===== config.mk =====
export PLATFORM = ihp-sg13g2
export DESIGN_NAME = uart_tx_engine_flat
export DESIGN_NICKNAME = d
export VERILOG_FILES = /design/src/rtl/uart_tx_engine_if.sv /design/src/rtl/uart_tx_engine.sv /design/src/flat_wrapper.sv
export SDC_FILE = /design/constraint.sdc
export NUM_CORES = 1
export LEC_CHECK = 0
export BUFFER_PORTS_ARGS = -buffer_cell sg13g2_buf_2
export CAP_MARGIN = 20
export CORE_ASPECT_RATIO = 1.4
export CORE_UTILIZATION = 59
export CTS_BUF_LIST = sg13g2_buf_16
export DETAILED_ROUTE_END_ITERATION = 8
export PLACE_DENSITY = 0.88
export SYNTH_ARGS = -nofsm -noshare
export SYNTH_HDL_FRONTEND = slang
export SYNTH_SLANG_ARGS = --single-unit

===== constraint.sdc =====
create_clock -name clk -period 2.3 [get_ports clk]
set_input_delay 0.345 -clock clk [delete_from_list [all_inputs] [get_ports clk]]
set_output_delay 0.345 -clock clk [all_outputs]
set_load 0.02 [all_outputs]

===== src/rtl/uart_tx_engine_if.sv =====
// Handshake and line signals between the transmit-control flop side and the TX serializer.
interface uart_tx_engine_if #(
    parameter int BAUD_W = 19
);
    logic              doit;
    logic              load;
    logic [7:0]        data;
    logic              eight;
    logic              pen;
    logic              ohel;
    logic [BAUD_W-1:0] baud_k;
    logic              tx;
    logic              done;
    logic              btu;

    modport master (
        output doit, load, data, eight, pen, ohel, baud_k,
        input  tx, done, btu
    );

    modport slave (
        input  doit, load, data, eight, pen, ohel, baud_k,
        output tx, done, btu
    );
endinterface


===== src/rtl/uart_tx_engine.sv =====
// UART transmit serializer: shifts one loaded character out as a fixed 11-bit frame
// and pulses done at the end so the upstream set/reset flop can clear doit.
module uart_tx_engine #(
    parameter int BAUD_W     = 19,
    parameter int FRAME_BITS = 11
) (
    input logic              clk,
    input logic              rst,
    uart_tx_engine_if.slave  bus
);
    localparam logic [BAUD_W-1:0] BAUD_ONE = BAUD_W'(1);

    logic [FRAME_BITS-1:0] sr;
    logic [FRAME_BITS-1:0] sr_next;
    logic [FRAME_BITS-1:0] frame;
    logic [BAUD_W-1:0]     bc;
    logic [BAUD_W-1:0]     kmax;
    logic [3:0]            nb;
    logic                  doit_q;
    logic                  done_q;
    logic                  btu;
    logic                  load_ok;
    logic                  par;
    logic                  b9;
    logic                  b10;

    always_comb begin
        kmax = (bus.baud_k == '0) ? BAUD_ONE : bus.baud_k;
        // rst is in the gate so btu stays low throughout reset even when baud_k <= 1
        btu  = !rst && bus.doit && !done_q && (bc == kmax - BAUD_ONE);

        par = (^(bus.data & {bus.eight, 7'h7f})) ^ bus.ohel;
        b9  = 1'b1;
        b10 = 1'b1;
        case ({bus.eight, bus.pen})
            2'b11:   begin b9 = bus.data[7]; b10 = par;  end
            2'b10:   begin b9 = bus.data[7]; b10 = 1'b1; end
            2'b01:   begin b9 = par;         b10 = 1'b1; end
            default: begin b9 = 1'b1;        b10 = 1'b1; end
        endcase
        frame = {b10, b9, bus.data[6:0], 1'b0, 1'b1};

        // Acceptance uses doit as last sampled, so a load coinciding with doit rising still lands.
        // Load is applied before the shift so a btu in that same cycle (baud_k <= 1) is not lost.
        load_ok = bus.load && !doit_q;
        sr_next = sr;
        if (load_ok) begin
            sr_next = frame;
        end
        if (btu) begin
            sr_next = {1'b1, sr_next[FRAME_BITS-1:1]};
        end
    end

    always_ff @(posedge clk or posedge rst) begin
        if (rst) begin
            sr     <= '1;
            bc     <= '0;
            nb     <= '0;
            done_q <= 1'b0;
            doit_q <= 1'b0;
        end else begin
            doit_q <= bus.doit;

            if (doit_q && !bus.doit) begin
                sr <= '1;
            end else begin
                sr <= sr_next;
            end

            if (!bus.doit || done_q || btu) begin
                bc <= '0;
            end else begin
                bc <= bc + BAUD_ONE;
            end

            done_q <= 1'b0;
            if (!bus.doit) begin
                nb <= '0;
            end else if (btu) begin
                if (nb == 4'(FRAME_BITS - 1)) begin
                    nb     <= '0;
                    done_q <= 1'b1;
                end else begin
                    nb <= nb + 4'd1;
                end
            end
        end
    end

    assign bus.tx   = sr[0];
    assign bus.done = done_q;
    assign bus.btu  = btu;
endmodule


===== src/flat_wrapper.sv =====
// flat-port wrapper written by rule: the top's interface ports become plain ports
module uart_tx_engine_flat 
#(
    parameter int BAUD_W     = 19,
    parameter int FRAME_BITS = 11
)
  (clk, rst, bus_doit, bus_load, bus_data, bus_eight, bus_pen, bus_ohel, bus_baud_k, bus_tx, bus_done, bus_btu);
  uart_tx_engine_if #(.BAUD_W(BAUD_W)) bus_i ();
  input logic clk;
  input logic rst;
  input wire logic [$bits(bus_i.doit)-1:0] bus_doit;
  input wire logic [$bits(bus_i.load)-1:0] bus_load;
  input wire logic [$bits(bus_i.data)-1:0] bus_data;
  input wire logic [$bits(bus_i.eight)-1:0] bus_eight;
  input wire logic [$bits(bus_i.pen)-1:0] bus_pen;
  input wire logic [$bits(bus_i.ohel)-1:0] bus_ohel;
  input wire logic [$bits(bus_i.baud_k)-1:0] bus_baud_k;
  output wire logic [$bits(bus_i.tx)-1:0] bus_tx;
  output wire logic [$bits(bus_i.done)-1:0] bus_done;
  output wire logic [$bits(bus_i.btu)-1:0] bus_btu;
  assign bus_i.doit = bus_doit;
  assign bus_i.load = bus_load;
  assign bus_i.data = bus_data;
  assign bus_i.eight = bus_eight;
  assign bus_i.pen = bus_pen;
  assign bus_i.ohel = bus_ohel;
  assign bus_i.baud_k = bus_baud_k;
  assign bus_tx = bus_i.tx;
  assign bus_done = bus_i.done;
  assign bus_btu = bus_i.btu;
  uart_tx_engine #(.BAUD_W(BAUD_W), .FRAME_BITS(FRAME_BITS)) u_core (.clk(clk), .rst(rst), .bus(bus_i));
endmodule

===== ihp-sg13g2_excerpts/config.mk =====
# From ihp-sg13g2/config.mk (excerpt)
# A value set with ?= is a default, which the design's own settings replace.
export DONT_USE_CELLS += \
sg13g2_lgcp_1 \
sg13g2_sighold \
sg13g2_slgcp_1 \
sg13g2_dfrbp_2
export CORE_MARGIN ?= 17.5
export PLACE_DENSITY ?= 0.65
export MIN_ROUTING_LAYER    ?= Metal2
export MAX_ROUTING_LAYER    ?= Metal5

===== ihp-sg13g2_excerpts/tech.lef =====
# From ihp-sg13g2/lef/sg13g2_tech.lef (excerpt)
LAYER Metal1
  TYPE ROUTING ;
  DIRECTION HORIZONTAL ;
  PITCH 0.42 ;
  WIDTH 0.16 ;
END Metal1
LAYER Metal2
  TYPE ROUTING ;
  DIRECTION VERTICAL ;
  PITCH 0.48 ;
  WIDTH 0.20 ;
END Metal2
LAYER Metal3
  TYPE ROUTING ;
  DIRECTION HORIZONTAL ;
  PITCH 0.42 ;
  WIDTH 0.20 ;
END Metal3
LAYER Metal4
  TYPE ROUTING ;
  DIRECTION VERTICAL ;
  PITCH 0.48 ;
  WIDTH 0.20 ;
END Metal4
LAYER Metal5
  TYPE ROUTING ;
  DIRECTION HORIZONTAL ;
  PITCH 0.42 ;
  WIDTH 0.20 ;
END Metal5
# From ihp-sg13g2/lef/sg13g2_stdcell.lef (excerpt)
SITE CoreSite
  CLASS CORE ;
  SIZE 0.48 BY 3.78 ;
END CoreSite

===== ihp-sg13g2_excerpts/setRC.tcl =====
# From ihp-sg13g2/setRC.tcl (excerpt)
# Resistance in kohm and capacitance in pF, per um of wire. Final timing uses extracted values instead.
set_layer_rc -layer Metal2 -resistance 2.53519E-03 -capacitance 1.69121E-04
set_layer_rc -layer Metal3 -resistance 1.54329E-03 -capacitance 1.82832E-04
set_layer_rc -layer Metal4 -resistance 6.31424E-04 -capacitance 1.66454E-04
set_layer_rc -layer Metal5 -resistance 6.84051E-04 -capacitance 8.57431E-05
set_wire_rc -signal -resistance 2.07259E-03 -capacitance 1.73072E-04
set_wire_rc -clock -resistance 2.48603E-03 -capacitance 1.44812E-04

===== ihp-sg13g2_excerpts/cells.lib =====
/* Excerpt of the cell library that the flow read, with its values unchanged. Cells: for some kinds
   of gate, the type with the most instances after synthesis of run 1. It also covers part of the
   worst setup path after synthesis of run 1. Some of that path's arcs have their delay table, in
   full. The other tables are samples, cut to their first index points. Everything else is left out.
   */
/* ihp-sg13g2/lib/sg13g2_stdcell_typ_1p20V_25C.lib */
library (sg13g2_stdcell_typ_1p20V_25C) {
  delay_model : table_lookup;
  capacitive_load_unit (1,pf);
  leakage_power_unit : "1pW";
  time_unit : "1ns";
  voltage_unit : "1V";
  nom_temperature : 25;
  nom_voltage : 1.2;
  operating_conditions (sg13g2_stdcell_typ_1p20V_25C) {
    process : 1;
    temperature : 25;
    voltage : 1.2;
  }
  lu_table_template (TIMING_DELAY_7x7ds1) {
    variable_1 : input_net_transition;
    variable_2 : total_output_net_capacitance;
  }
  power_lut_template (passive_POWER_7x1ds1) {
    variable_1 : input_transition_time;
  }
  cell (sg13g2_a21oi_1) {
    area : 9.072;
    cell_leakage_power : 114.477;
    pin (Y) {
      direction : "output";
      function : "!((A1*A2)+B1)";
      max_capacitance : 0.3;
    }
    pin (A1) {
      direction : "input";
      capacitance : 0.00301392;
      rise_capacitance : 0.00298592;
      fall_capacitance : 0.00304192;
    }
    pin (A2) {
      direction : "input";
      capacitance : 0.00304949;
      rise_capacitance : 0.00309582;
      fall_capacitance : 0.00300316;
    }
    pin (B1) {
      direction : "input";
      capacitance : 0.00287829;
      rise_capacitance : 0.0029488;
      fall_capacitance : 0.00280779;
    }
  }
  cell (sg13g2_buf_8) {
    area : 23.5872;
    pin (X) {
      direction : "output";
      function : "A";
      max_capacitance : 2.4;
      timing () {
        related_pin : "A";
        timing_sense : positive_unate;
        timing_type : combinational;
        cell_rise (TIMING_DELAY_7x7ds1) {
          index_1 ("0.0186, 0.0966, 0.174, 0.3294, 0.6408, 1.263, 2.5074");
          index_2 ("0.001, 0.1872, 0.312, 0.5184, 0.864, 1.44, 2.4");
          values ( \
            "0.0558704, 0.128711, 0.172578, 0.244419, 0.365035, 0.565099, 0.898737", \
            "0.0936785, 0.167695, 0.211413, 0.283443, 0.403843, 0.604508, 0.938082", \
            "0.118276, 0.194256, 0.23788, 0.309986, 0.430223, 0.630608, 0.964049", \
            "0.153844, 0.234287, 0.277558, 0.348997, 0.468887, 0.668695, 1.00243", \
            "0.202884, 0.292883, 0.335451, 0.406911, 0.526009, 0.725633, 1.05896", \
            "0.269509, 0.377137, 0.419155, 0.489546, 0.608051, 0.806617, 1.13888", \
            "0.359444, 0.487487, 0.536873, 0.606497, 0.725066, 0.923544, 1.25452" \
          );
        }
      }
    }
    pin (A) {
      direction : "input";
      capacitance : 0.00856578;
      rise_capacitance : 0.00870885;
      fall_capacitance : 0.00842272;
    }
  }
  cell (sg13g2_dfrbpq_1) {
    area : 48.9888;
    cell_leakage_power : 510.516;
    pin (Q) {
      direction : "output";
      function : "IQ";
      max_capacitance : 0.3;
    }
    pin (CLK) {
      direction : "input";
      capacitance : 0.00276968;
      rise_capacitance : 0.00296935;
      fall_capacitance : 0.00253673;
      internal_power () {
        rise_power (passive_POWER_7x1ds1) {
          index_1 ("0.0186, 0.0966");
          values ( \
            "0.0110468, 0.0106605" \
          );
        }
      }
    }
    pin (D) {
      direction : "input";
      capacitance : 0.00141962;
      rise_capacitance : 0.00140953;
      fall_capacitance : 0.00142972;
    }
    pin (RESET_B) {
      direction : "input";
      capacitance : 0.00508666;
      rise_capacitance : 0.00509659;
      fall_capacitance : 0.00507838;
    }
    ff (IQ,IQN) {
      clear : "RESET_B'";
      clocked_on : "CLK";
      next_state : "D";
    }
  }
  cell (sg13g2_nand2_1) {
    area : 7.2576;
    cell_leakage_power : 81.2456;
    pin (Y) {
      direction : "output";
      function : "!(A*B)";
      max_capacitance : 0.3;
    }
    pin (A) {
      direction : "input";
      capacitance : 0.00288593;
      rise_capacitance : 0.00292764;
      fall_capacitance : 0.00284422;
    }
    pin (B) {
      direction : "input";
      capacitance : 0.00297812;
      rise_capacitance : 0.00309603;
      fall_capacitance : 0.0028602;
    }
  }
  cell (sg13g2_nand4_1) {
    area : 10.8864;
    pin (Y) {
      direction : "output";
      function : "!(A*B*C*D)";
      max_capacitance : 0.3;
      timing () {
        related_pin : "D";
        timing_sense : negative_unate;
        timing_type : combinational;
        cell_fall (TIMING_DELAY_7x7ds1) {
          index_1 ("0.0186, 0.0966, 0.174, 0.3294, 0.6408, 1.263, 2.5074");
          index_2 ("0.001, 0.0234, 0.039, 0.0648, 0.108, 0.18, 0.3");
          values ( \
            "0.0829563, 0.26089, 0.383439, 0.585524, 0.924268, 1.4886, 2.429", \
            "0.108794, 0.289985, 0.412895, 0.615797, 0.954387, 1.51909, 2.45905", \
            "0.1265, 0.313436, 0.436884, 0.639755, 0.978807, 1.54337, 2.48389", \
            "0.15249, 0.354015, 0.480567, 0.684932, 1.02435, 1.58912, 2.53059", \
            "0.187634, 0.422377, 0.557601, 0.77073, 1.11463, 1.68012, 2.62139", \
            "0.228723, 0.531543, 0.685669, 0.918641, 1.28188, 1.86062, 2.80524", \
            "0.284925, 0.693449, 0.885356, 1.15815, 1.56272, 2.18255, 3.1595" \
          );
        }
      }
    }
    pin (A) {
      direction : "input";
      capacitance : 0.00287103;
      rise_capacitance : 0.00290247;
      fall_capacitance : 0.00283958;
    }
    pin (B) {
      direction : "input";
      capacitance : 0.00301034;
      rise_capacitance : 0.00310698;
      fall_capacitance : 0.00291369;
    }
    pin (C) {
      direction : "input";
      capacitance : 0.00302907;
      rise_capacitance : 0.00313842;
      fall_capacitance : 0.00291972;
    }
    pin (D) {
      direction : "input";
      capacitance : 0.00299934;
      rise_capacitance : 0.00312127;
      fall_capacitance : 0.00287742;
    }
  }
  cell (sg13g2_nor2_1) {
    area : 7.2576;
    cell_leakage_power : 82.9235;
    pin (Y) {
      direction : "output";
      function : "!(A+B)";
      max_capacitance : 0.3;
    }
    pin (A) {
      direction : "input";
      capacitance : 0.00304068;
      rise_capacitance : 0.00301218;
      fall_capacitance : 0.00306918;
    }
    pin (B) {
      direction : "input";
      capacitance : 0.00291906;
      rise_capacitance : 0.00299277;
      fall_capacitance : 0.00284534;
    }
  }
  cell (sg13g2_nor4_2) {
    area : 21.7728;
    pin (Y) {
      direction : "output";
      function : "!(A+B+C+D)";
      max_capacitance : 0.6;
      timing () {
        related_pin : "B";
        timing_sense : negative_unate;
        timing_type : combinational;
        cell_rise (TIMING_DELAY_7x7ds1) {
          index_1 ("0.0186, 0.0966, 0.174, 0.3294, 0.6408, 1.263, 2.5074");
          index_2 ("0.001, 0.0468, 0.078, 0.1296, 0.216, 0.36, 0.6");
          values ( \
            "0.106402, 0.381209, 0.565723, 0.870422, 1.38039, 2.23012, 3.64633", \
            "0.131772, 0.407908, 0.592791, 0.898184, 1.40872, 2.25888, 3.6756", \
            "0.148284, 0.429142, 0.614416, 0.91995, 1.43094, 2.28123, 3.69725", \
            "0.171035, 0.469407, 0.655678, 0.961455, 1.47611, 2.32276, 3.73989", \
            "0.198486, 0.541047, 0.735455, 1.04524, 1.55715, 2.40812, 3.82583", \
            "0.229612, 0.652975, 0.869757, 1.19948, 1.724, 2.5772, 3.99471", \
            "0.283305, 0.82364, 1.08197, 1.45514, 2.02385, 2.90841, 4.33699" \
          );
        }
      }
    }
    pin (A) {
      direction : "input";
      capacitance : 0.00575888;
      rise_capacitance : 0.00569235;
      fall_capacitance : 0.0058254;
    }
    pin (B) {
      direction : "input";
      capacitance : 0.00571716;
      rise_capacitance : 0.00569981;
      fall_capacitance : 0.0057345;
    }
    pin (C) {
      direction : "input";
      capacitance : 0.00567206;
      rise_capacitance : 0.00570015;
      fall_capacitance : 0.00564397;
    }
    pin (D) {
      direction : "input";
      capacitance : 0.00553397;
      rise_capacitance : 0.00571868;
      fall_capacitance : 0.00534926;
    }
  }
  cell (sg13g2_xnor2_1) {
    area : 14.5152;
    cell_leakage_power : 194.767;
    pin (Y) {
      direction : "output";
      function : "!(A^B)";
      max_capacitance : 0.3;
    }
    pin (A) {
      direction : "input";
      capacitance : 0.00562179;
      rise_capacitance : 0.00565498;
      fall_capacitance : 0.0055886;
    }
    pin (B) {
      direction : "input";
      capacitance : 0.00508831;
      rise_capacitance : 0.00510961;
      fall_capacitance : 0.00506701;
    }
  }
}

Cells and area after synthesis of run 1, for the excerpt's cell types

Cells by type:

| cell type        | count | area of all instances (um^2) |
|---|---|---|
| dfrbpq_1         | 36    | 1763.6 |
| nor2_1           | 35    | 254.0 |
| xnor2_1          | 28    | 406.4 |
| a21oi_1          | 24    | 217.7 |
| nand2_1          | 22    | 159.7 |
| nand4_1          | 10    | 108.9 |
| buf_8            | 4     | 94.3 |
| nor4_2           | 4     | 87.1 |
| other types (27) | 147   | 1663.7 |
| all cells        | 310   | 4755.4 |

Cell delays on the worst setup path before layout of run 1

OpenSTA, ideal clock, no wires.

Path type: input port to output port
Arrival at the input port: 0.3450 ns

Arcs:

| cell type | timing arc | edge in and out | input slew (ns) | load capacitance (pF) | arc delay (ns) | arrival at the output (ns) |
|---|---|---|---|---|---|---|
| buf_8     | A to X     | fall to fall    | 0.0000          | 0.0281                | 0.0637         | 0.4087 |
| nor3_2    | B to Y     | fall to rise    | 0.0254          | 0.0263                | 0.1803         | 0.5890 |
| nand4_1   | D to Y     | rise to fall    | 0.1976          | 0.0114                | 0.2181         | 0.8071 |
| nand3_1   | C to Y     | fall to rise    | 0.1764          | 0.0031                | 0.0888         | 0.8959 |
| nand4_1   | D to Y     | rise to fall    | 0.0628          | 0.0057                | 0.1356         | 1.0315 |
| nor4_2    | B to Y     | fall to rise    | 0.1123          | 0.0031                | 0.1480         | 1.1794 |
| nand4_1   | D to Y     | rise to fall    | 0.0937          | 0.0104                | 0.1839         | 1.3634 |
| nor3_2    | C to Y     | fall to rise    | 0.1533          | 0.0087                | 0.1179         | 1.4812 |
| buf_8     | A to X     | rise to rise    | 0.1094          | 0.0518                | 0.1180         | 1.5993 |
| buf_8     | A to X     | rise to rise    | 0.0425          | 0.0460                | 0.0851         | 1.6844 |

Data arrival time: 1.6844 ns
Required time: 1.9550 ns
Setup slack: 0.2706 ns

==> metrics.md, run 1 <==
| Metric | Value |
|---|---|
| Status | `finished clean` |
| Hold Path Class | `in -> reg` |
| Crit path time final | `2176 ps` |
| Synth top area cells | `dfrbpq_1 (37%), xnor2_1 (8.5%), nor2_1 (5.3%)` |
| Share of cells above drive strength 1 | `20.64%` |
| Most common cell after layout, fill and taps aside | `buf_2` |
| Number of diodes | `0` |
| Root Buffer Master | `buf_16` |
| Layout area overhead | `16.60%` |
| CP endpoint kind | `output port` |
| Placed inst area | `5091 um2` |
| Setup Total Neg Slack | `0 ps` |
| Worst Tran Pin Value | `269.8 ps` |
| Max FO, Critical Path | `8` |
| Ports | `37` |
| Vias in the first global route | `2279` |
| Slew headroom | `89.24%` |
| Syn nets | `344` |
| Crit Path Class | `in -> out` |
| Mapped cell area | `4756 um2` |
| Routed wl Metal3 | `3312 um` |
| Layout Skew | `5.258 ps` |
| CP Data Required Time | `1960 ps` |
| Rows | `27` |
| Max Root-Sink Buffers | `2` |
| Wire per inst | `24.57 um` |
| # hold bufs at CTS | `0` |
| Maximum vdd drop | `0.001825 V` |
| Cell depth of the worst hold path | `1` |
| Fmax | `0.4596 GHz` |
| Vias per inst | `6.413` |
| Clock-pin slew of the registers on the worst-case setup and hold paths | `20 ps` |
| Drt drc | `0` |
| HPWL after DPL | `7085 um` |
| Gr ovfl total | `0` |
| Drt initial violations | `181` |
| Fillcell total | `342` |
| Seq/Total Area, Yosys | `37.09%` |
| Drt first pass iters | `4` |
| Pleak | `0.1730 uW` |
| Net count, final | `405` |
| Synth area leader | `dfrbpq_1` |
| Die H | `141.2 um` |
| Mean Syn Cell Area | `15.34 um2` |
| DR WL Metal4 | `535 um` |
| Routed vias | `2392` |
| Clock insertion delay at the later pin of the skew report | `160 ps` |
| Number of warnings issued by yosys | `1` |
| Final Hold Fails | `0` |
| H-tree depth | `3` |
| Top-area cell type share of the netlist area | `37.09%` |
| CTS Buf Count | `9` |
| Post-Syn Instances | `310` |
| PD cells | `328.0 nW/um2` |
| Max-slew violation count | `0` |
| N_taps | `0` |
| Placed Cells | `358` |
| CTS Sinks | `36` |
| Max-fanout violation count | `0` |
| Starting density of the core | `61.83%` |
| Die area | `15660 um2` |
| Cell Count, Final, Fillers Out | `373` |
| Unrepaired setup endpoints after global routing | `false` |
| Startpoint types | `primary input` |
| Final setup violation count | `0` |
| Flops & latches, synth | `36` |
| Largest net degree at the start of global routing | `9` |
| WL Metal2 | `5311 um` |
| Commonest cells after routing, fill and taps aside | `buf_2 (39), dfrbpq_1 (36), nor2_1 (35)` |
| Core area | `7691 um2` |
| Gr usage total | `8.620%` |
| Synth Flop Type | `dfrbpq_1` |
| Port Buffers | `36` |
| Total routed wirelength | `9166 um` |
| CTS tree | `built` |
| Design Area, Final | `5545 um2` |
| First-pass GRT wire length | `14690 um` |
| Width of the die | `110.9 um` |
| CP arrival | `1830 ps` |
| Final core utilization | `72.09%` |
| Fin crit share | `94.60%` |
| Initial antenna violation count | `0` |
| Reg2Reg Depth | `12` |
| GP Congestion | `0.5022` |
| DRT antenna net count | `0` |
| Cell variety after synth | `35` |
| Max_cap viols | `0` |
-- critical path, stage by stage --
cell and delay [ps]:
buf_2 80, nor4_2 250, and3_1 250, a21oi_1 100
mux2_1 150, nor4_2 130, nand4_1 100, buf_2 110
nor3_2 100, buf_8 110, buf_2 100
-- what timing repair did --
item,CTS,global route
resized for setup,0,1
setup buffers,0,2
endpoints found under the setup margin,0,1
-- per-layer routing --
metal	vias up	track usage, %	part of all wire, %
Metal5	-	0	0.076
Metal4	2	0.2172	5.8
Metal2	1068	26.03	58
Metal1	1224	-	-
Metal3	98	10.43	36
-- through the flow --
stage          power (uW)  hold WS [ps]  worst slack, ps
2_1_floorplan       986.6         276.2            270.6
3_3_place_gp         1029         290.3            74.51
3_5_place_dp         1037         294.4            7.538
4_1_cts              1828         290.2            88.25
5_1_grt              1870         294.9            29.99
6_report             1819         311.7            124.1
-- report_power, final --
| part | internal (uW) | switching (uW) | total (uW) |
|---|---|---|---|
| clock network | 572 | 211 | 784 |
| registers | 873 | 8.32 | 881 |
| logic | 69.7 | 84.0 | 154 |
| total | 1510 | 304 | 1820 |
-- cell usage after synthesis, drive strengths merged (4+ instances only) --
cell and instances:
nor2b 4, nor2 45, nand2b 9, or2 6, nor4 13, nand3b 7, xnor2 28, nor3 9
nand2 22, xor2 15, nand3 15, and2 4, a21oi 24, o21ai 8, nand4 10, inv 14
buf 13, dfrbpq 36, mux2 14
-- flip-flops by register name, indices dropped and copies added, names as in the netlist --
signal	flops
u_core.bc	19
u_core.bus.done	1
u_core.nb	4
u_core.sr	11
u_core.doit_q	1
-- worst paths after layout --
check / from / endpoint / slack, ps
min: bus_doit / u_core.doit_q$_DFF_PP0_ / 310
max reg2reg: u_core.bc[1]$_DFF_PP0_ / u_core.sr[6]$_DFF_PP1_ / 430
max: bus_baud_k[16] / bus_btu / 120
min in group asynchronous: rst / u_core.doit_q$_DFF_PP0_ / 500
max in group asynchronous: rst / u_core.bc[10]$_DFF_PP0_ / 1260
min reg2reg: u_core.nb[3]$_DFFE_PP0P_ / u_core.nb[3]$_DFFE_PP0P_ / 320
-- area by class of cell --
class,instances,area (um2),area share [%]
clock buffer,9,408.2,7.363
clock inverter,4,21.77,0.3927
sequential,36,1764,31.81
timing repair buffer,63,551.6,9.948
inverter,14,76.20,1.374
multi-input combinational,247,2723,49.12
-- cells by family after synthesis --
logic type | Yosys count | share of synthesized area [%]
XOR/XNOR | 43 | 13.13
AO/OA/AOI/OAI | 38 | 7.628
buffers and inverters | 27 | 5.799
multiplexers | 14 | 5.647
flip-flops | 36 | 37.09
AND/OR/NAND/NOR | 152 | 30.71
Power figures use the tool's default switching activity.
==> run 2: changes to the inputs <==
CTS_BUF_LIST = unset   (was sg13g2_buf_16)
==> run 2 against run 1 <==
Worst setup slack worse by 3.7 ps. Die area unchanged. Count of clock-buffer cells in the layout unchanged. Final area down 5.0%. Hold slack worse by 70 ps. Total power down 27%. Register-to-register slack worse by 20 ps. Final cell count unchanged. Sequential power down 0.5%. Sequential share of layout area up 1.7 points. Combinational power about the same.
==> metrics.md, run 2 (synthesis gave the netlist of run 1 again) <==
| Metric | Value |
|---|---|
| DR WL Metal4 | `393 um` |
| Max-fanout violation count | `0` |
| Max reg flops | `19` |
| CP endpoint kind | `output port` |
| Slew headroom | `89.07%` |
| Startpoint types | `primary input` |
| CTS Buf Count | `9` |
| Number of diodes | `0` |
| Net count, final | `405` |
| Unrepaired setup endpoints after global routing | `false` |
| Max Root-Sink Buffers | `2` |
| Status | `finished clean` |
| WL Metal2 | `5239 um` |
| Net switching fraction of the power | `18.00%` |
| Final setup violation count | `0` |
| Maximum vdd drop | `0.002117 V` |
| Crit path time final | `2180 ps` |
| Gr ovfl total | `0` |
| Max-slew violation count | `0` |
| Hold Path Class | `in -> reg` |
| First-pass GRT wire length | `14230 um` |
| Port Buffers | `36` |
| PD cells | `251.7 nW/um2` |
| Rows | `27` |
| # hold bufs at CTS | `0` |
| Max_cap viols | `0` |
| Ports | `37` |
| Setup Total Neg Slack | `0 ps` |
| Max FO, Critical Path | `8` |
| WHS | `242.0 ps` |
| Logic pwr share | `11.6%` |
| Total power | `1326 uW` |
| Final Hold Fails | `0` |
| Total routed wirelength | `8900 um` |
| Initial antenna violation count | `0` |
| Largest register by flop count | `u_core.bc` |
| N_taps | `0` |
| Drt initial violations | `212` |
| Wire per inst | `23.86 um` |
| Root Buffer Master | `buf_4` |
| Placed Cells | `358` |
| CP arrival | `1830 ps` |
| Layout area overhead | `10.76%` |
| Drt first pass iters | `4` |
| Clock-pin slew of the registers on the worst-case setup and hold paths | `40 ps` |
| Most common cell after layout, fill and taps aside | `buf_2` |
| Starting density of the core | `61.83%` |
| Design Area, Final | `5267 um2` |
| Seq pwr share | `66.2%` |
| Pleak | `0.1790 uW` |
| Fmax | `0.4588 GHz` |
| Layout Skew | `7.288 ps` |
| Worst Tran Pin Value | `274.0 ps` |
| Internal power | `1087 uW` |
| Die area | `15660 um2` |
| Share of cells above drive strength 1 | `20.64%` |
| Routed wl Metal3 | `3267 um` |
| Routed vias | `2405` |
| Reg-to-reg startpoint | `u_core.bc[1]$_DFF_PP0_` |
| DRT antenna net count | `0` |
| CTS Sinks | `36` |
| Drt drc | `0` |
| Vias per inst | `6.448` |
| CP Data Required Time | `1960 ps` |
| Net Switching | `238.6 uW` |
| Width of the die | `110.9 um` |
| H-tree depth | `3` |
| GP Congestion | `0.5022` |
| Largest net degree at the start of global routing | `9` |
| Commonest cells after routing, fill and taps aside | `buf_2 (39), dfrbpq_1 (36), nor2_1 (35)` |
| Gr usage total | `8.289%` |
| CTS tree | `built` |
| Vias in the first global route | `2263` |
| Core area | `7691 um2` |
| Clock insertion delay at the later pin of the skew report | `230 ps` |
| Placed inst area | `5091 um2` |
| HPWL after DPL | `7085 um` |
| Worst Setup SP | `bus_baud_k[14]` |
| Hold Path Origin | `bus_doit` |
| Fin crit share | `94.77%` |
| Cell Count, Final, Fillers Out | `373` |
| Die H | `141.2 um` |
| Crit Path Class | `in -> out` |
| Biggest regs | `u_core.bc (19), u_core.sr (11), u_core.nb (4)` |
| Clock group share of total power | `22.3%` |
## run 2: worst paths after layout
| path | endpoint | slack [ps] | depth (start not counted) |
|---|---|---|---|
| worst max-delay path | bus_btu | 120 | 11 |
| worst min-delay path | u_core.doit_q$_DFF_PP0_ | 240 | 1 |
| worst max register to register | u_core.sr[6]$_DFF_PP1_ | 410 | 12 |
| worst min register to register | u_core.nb[3]$_DFFE_PP0P_ | 300 | 2 |
| max in group asynchronous | u_core.bc[10]$_DFF_PP0_ | 1310 | 4 |
| min in group asynchronous | u_core.doit_q$_DFF_PP0_ | 430 | 2 |
## run 2: power by group through the flow
stage / Sequential (uW) / Clock, uW / Combinational (uW)
2_1_floorplan: 881 / 0 / 105
3_3_place_gp: 886 / 0 / 143
3_5_place_dp: 887 / 0 / 150
4_1_cts: 877 / 303 / 152
5_1_grt: 878 / 327 / 168
6_report: 877 / 295 / 153
## run 2: worst max-delay path, stage by stage
cell and delay, ps:
buf_2 80, nor4_2 250, and3_1 250, a21oi_1 100
mux2_1 150, nor4_2 130, nand4_1 110, buf_2 110
nor3_2 100, buf_8 110, buf_2 100
## run 2: stage by stage
step / worst slack, ps / utilization [%]
final: 120.4 / 68.48
after global routing: 29.75 / 68.48
after CTS: 87.93 / 68.18
after detailed placement: 7.538 / 66.19
after global placement: 74.51 / 66.19
after floorplan: 270.6 / -
## run 2: area by class of cell
cell class	instances	area (um2)
fill	372	2424
sequential	36	1764
multi-input combinational	247	2723
clock buffer	9	130.6
timing repair buffer	63	551.6
inverter	14	76.20
clock inverter	4	21.77
## run 2: repair_timing
item | in CTS | in global routing
endpoints found under the setup margin | 0 | 1
gates resized for setup | 0 | 1
setup buffers | 0 | 2
## run 2: metal layers
metal	global-route usage (%)	vias up	part of all wire, %
Metal4	0.1862	0	4.4
Metal5	0	-	0
Metal3	10.29	94	37
Metal2	24.70	1093	59
Metal1	-	1218	-
==> run 3: changes to the inputs <==
ABC_AREA = 1   (was unset)
CAP_MARGIN = unset   (was 20)
==> run 3 against run 2 <==
The flow now finishes with violations (negative setup slack). Die area is 1.6% higher. Sequential power is 2% higher. First-iteration DRC count is 3.8% lower. Hold slack better by 84 ps. Critical endpoint unchanged.
==> metrics.md, run 3 <==
| Metric | Value |
|---|---|
| Cell family with most CP delay | `simple AND/OR/NAND/NOR gates` |
| CTS Buf Count | `9` |
| Flop2flop setup slack | `140 ps` |
| Stages on worst setup path | `19` |
| DRT antenna net count | `0` |
| Vias in the first global route | `2631` |
| Max incr delay on CP | `150 ps` |
| Reg2Reg Depth | `17` |
| Pleak | `0.1622 uW` |
| Max reg flops | `19` |
| Wire per inst | `19.29 um` |
| Slew headroom | `89.03%` |
| First-pass GRT wire length | `15390 um` |
| Routed vias | `2780` |
| Slowest cell on the critical path | `nand3_1` |
| Worst Tran Pin Value | `275.0 ps` |
| Core area | `8078 um2` |
| Max_cap viols | `0` |
| Cell variety after synth | `25` |
| Fin crit share | `100.5%` |
| # hold bufs at CTS | `0` |
| Clock-pin slew of the registers on the worst-case setup and hold paths | `40 ps` |
| Flops & latches, synth | `36` |
| Worst Setup SP | `bus_baud_k[18]` |
| Failing checks | `negative setup slack` |
| Rows | `28` |
| Initial antenna violation count | `0` |
| HPWL after DPL | `7492 um` |
| Layout Skew | `6.598 ps` |
| Total routed wirelength | `9797 um` |
| Ports | `37` |
| Gr ovfl total | `0` |
| Routed wl Metal3 | `3405 um` |
| Fillcell total | `396` |
| Number of warnings issued by yosys | `1` |
| Share of cells above drive strength 1 | `19.69%` |
| Final Hold Fails | `0` |
| Post-Syn Instances | `386` |
| Count leader, synth | `nand2_1` |
| Total power | `1365 uW` |
| Synth area leader | `dfrbpq_1` |
| Drt initial violations | `204` |
| Maximum vdd drop | `0.002823 V` |
| Syn nets | `420` |
| Top-area cell type share of the netlist area | `36.28%` |
| Starting density of the core | `60.18%` |
| CP Data Required Time | `1960 ps` |
| Max-slew violation count | `0` |
| DR WL Metal4 | `536 um` |
| Status | `finished, violations left` |
| Worst Setup Slack, final | `-10.84 ps` |
| PD cells | `229.0 nW/um2` |
| Die area | `15910 um2` |
| Mean Syn Cell Area | `12.59 um2` |
| CP Buf/Inv Count | `4` |
| Crit path time final | `2311 ps` |
| Drt first pass iters | `4` |
| Layout area overhead | `22.66%` |
| Largest register by flop count | `u_core.bc` |
| Largest net degree at the start of global routing | `9` |
| Vias per inst | `5.472` |
| Max Root-Sink Buffers | `2` |
| N_taps | `0` |
| CTS Sinks | `36` |
| GP Congestion | `0.4912` |
| Root Buffer Master | `buf_4` |
| Commonest cells after routing, fill and taps aside | `nand2_1 (93), buf_1 (66), nand3_1 (47)` |
| Max FO, Critical Path | `4` |
| Commonest cells in the netlist | `nand2_1 (103), nand3_1 (47), nor2_1 (46)` |
| Drt drc | `0` |
| Max Used Layer | `Metal5` |
| Fmax | `0.4327 GHz` |
| Port Buffers | `36` |
| Final setup violation count | `1` |
| Biggest regs | `u_core.bc (19), u_core.sr (11), u_core.nb (4)` |
| Mapped cell area | `4861 um2` |
| Cell depth of the worst hold path | `1` |
| Placed inst area | `5592 um2` |
| Design Area, Final | `5962 um2` |
| Synth Flop Type | `dfrbpq_1` |
| WL Metal2 | `5829 um` |
| Synth top area cells | `dfrbpq_1 (36%), nand2_1 (15%), xnor2_1 (9.6%)` |
| Clock insertion delay at the later pin of the skew report | `220 ps` |
| CP endpoint kind | `output port` |
| Crit Path Class | `in -> out` |
| Gr usage total | `8.634%` |
| Reg-to-reg startpoint | `u_core.bc[0]$_DFF_PP0_` |
| Net count, final | `540` |
| Unrepaired setup endpoints after global routing | `true` |
| Width of the die | `111.7 um` |
| Number of diodes | `0` |
| H-tree depth | `3` |
| Setup Total Neg Slack | `-10.84 ps` |
| CTS tree | `built` |
| CP arrival | `1970 ps` |
| Seq/Total Area, Yosys | `36.28%` |
| Hold Path Class | `reg -> reg` |
| Hold Path Origin | `u_core.bc[0]$_DFF_PP0_` |
| Max-fanout violation count | `0` |
| Startpoint types | `primary input` |
| CP Cell Sequence | `buf_2 > nor2_2 > nand2_2 > nor2_2 > nand3_1 > nand4_1 > buf_2 > buf_2 > nand2_1 > nand3_1 > nand4_1 > nor2_1 > nand2_1 > nor2_1 > nand3_1 > nor3_2 > nand3_1 > nor2_1 > buf_2` |
| Most common cell after layout, fill and taps aside | `nand2_1` |
| Die H | `142.4 um` |
[run 3: cell count changes after synthesis, sizes merged, moves of 14 or more]
cell   delta
a21oi    -18
nor2b    +15
nor2     +16
nand3    +32
inv      +21
nand2    +84
mux2     -14
[run 3: cell type report]
cell class	count	area (um2)	area share, %
Multi-Input combinational cell	310	2894	48.54
Sequential cell	36	1764	29.58
Timing Repair Buffer	114	959.8	16.10
Inverter	35	192.3	3.226
Clock buffer	9	130.6	2.191
Clock inverter	4	21.77	0.3652
[run 3: power breakdown]
group	switching [uW]	internal (uW)
sequential	13.8	880
combinational	99.9	81.6
clock	141	148
[run 3: worst paths after layout]
| kind | to |
|---|---|
| max | bus_btu |
| min | u_core.bc[0]$_DFF_PP0_ |
| max reg2reg | u_core.bc[18]$_DFF_PP0_ |
| min reg2reg | u_core.bc[0]$_DFF_PP0_ |
| max in group asynchronous | u_core.sr[4]$_DFF_PP1_ |
| min in group asynchronous | u_core.bc[8]$_DFF_PP0_ |
[run 3: per-stage QoR]
step / std cells / setup slack (ps) / util (%) / hold WS, ps
floorplan: 386 / 136.5 / - / 285.7
global placement: 479 / -48.34 / 69.23 / 314.7
detailed placement: 479 / -116.9 / 69.23 / 313.0
CTS: 499 / 0.2511 / 72.37 / 325.1
global route: 508 / -213.4 / 73.81 / 349.4
finish: 508 / -10.84 / 73.81 / 326.4
[run 3: cell families after synthesis]
group / Yosys count / share of synthesized area, %
AND/OR/NAND/NOR: 258 / 44.05
XOR/XNOR: 35 / 10.45
flip-flops: 36 / 36.28
AO/OA/AOI/OAI: 17 / 3.246
buffers and inverters: 40 / 5.972
[run 3: routing by layer]
metal	vias up	global-route usage, %
Metal1	1493	-
Metal5	-	0
Metal2	1198	26.14
Metal3	85	10.50
Metal4	4	0
[run 3: repair_timing]
item,CTS,global route
endpoints found under the setup margin,1,35
setup buffers,7,9
pin swaps,8,13
gates resized for setup,14,12
[run 3: worst register-to-register path, delay by kind of cell (launching register included)]
kind             cells  stage delay, ps
AND/OR/NAND/NOR     16            1690
flip-flops           1             240
XOR/XNOR             1             110
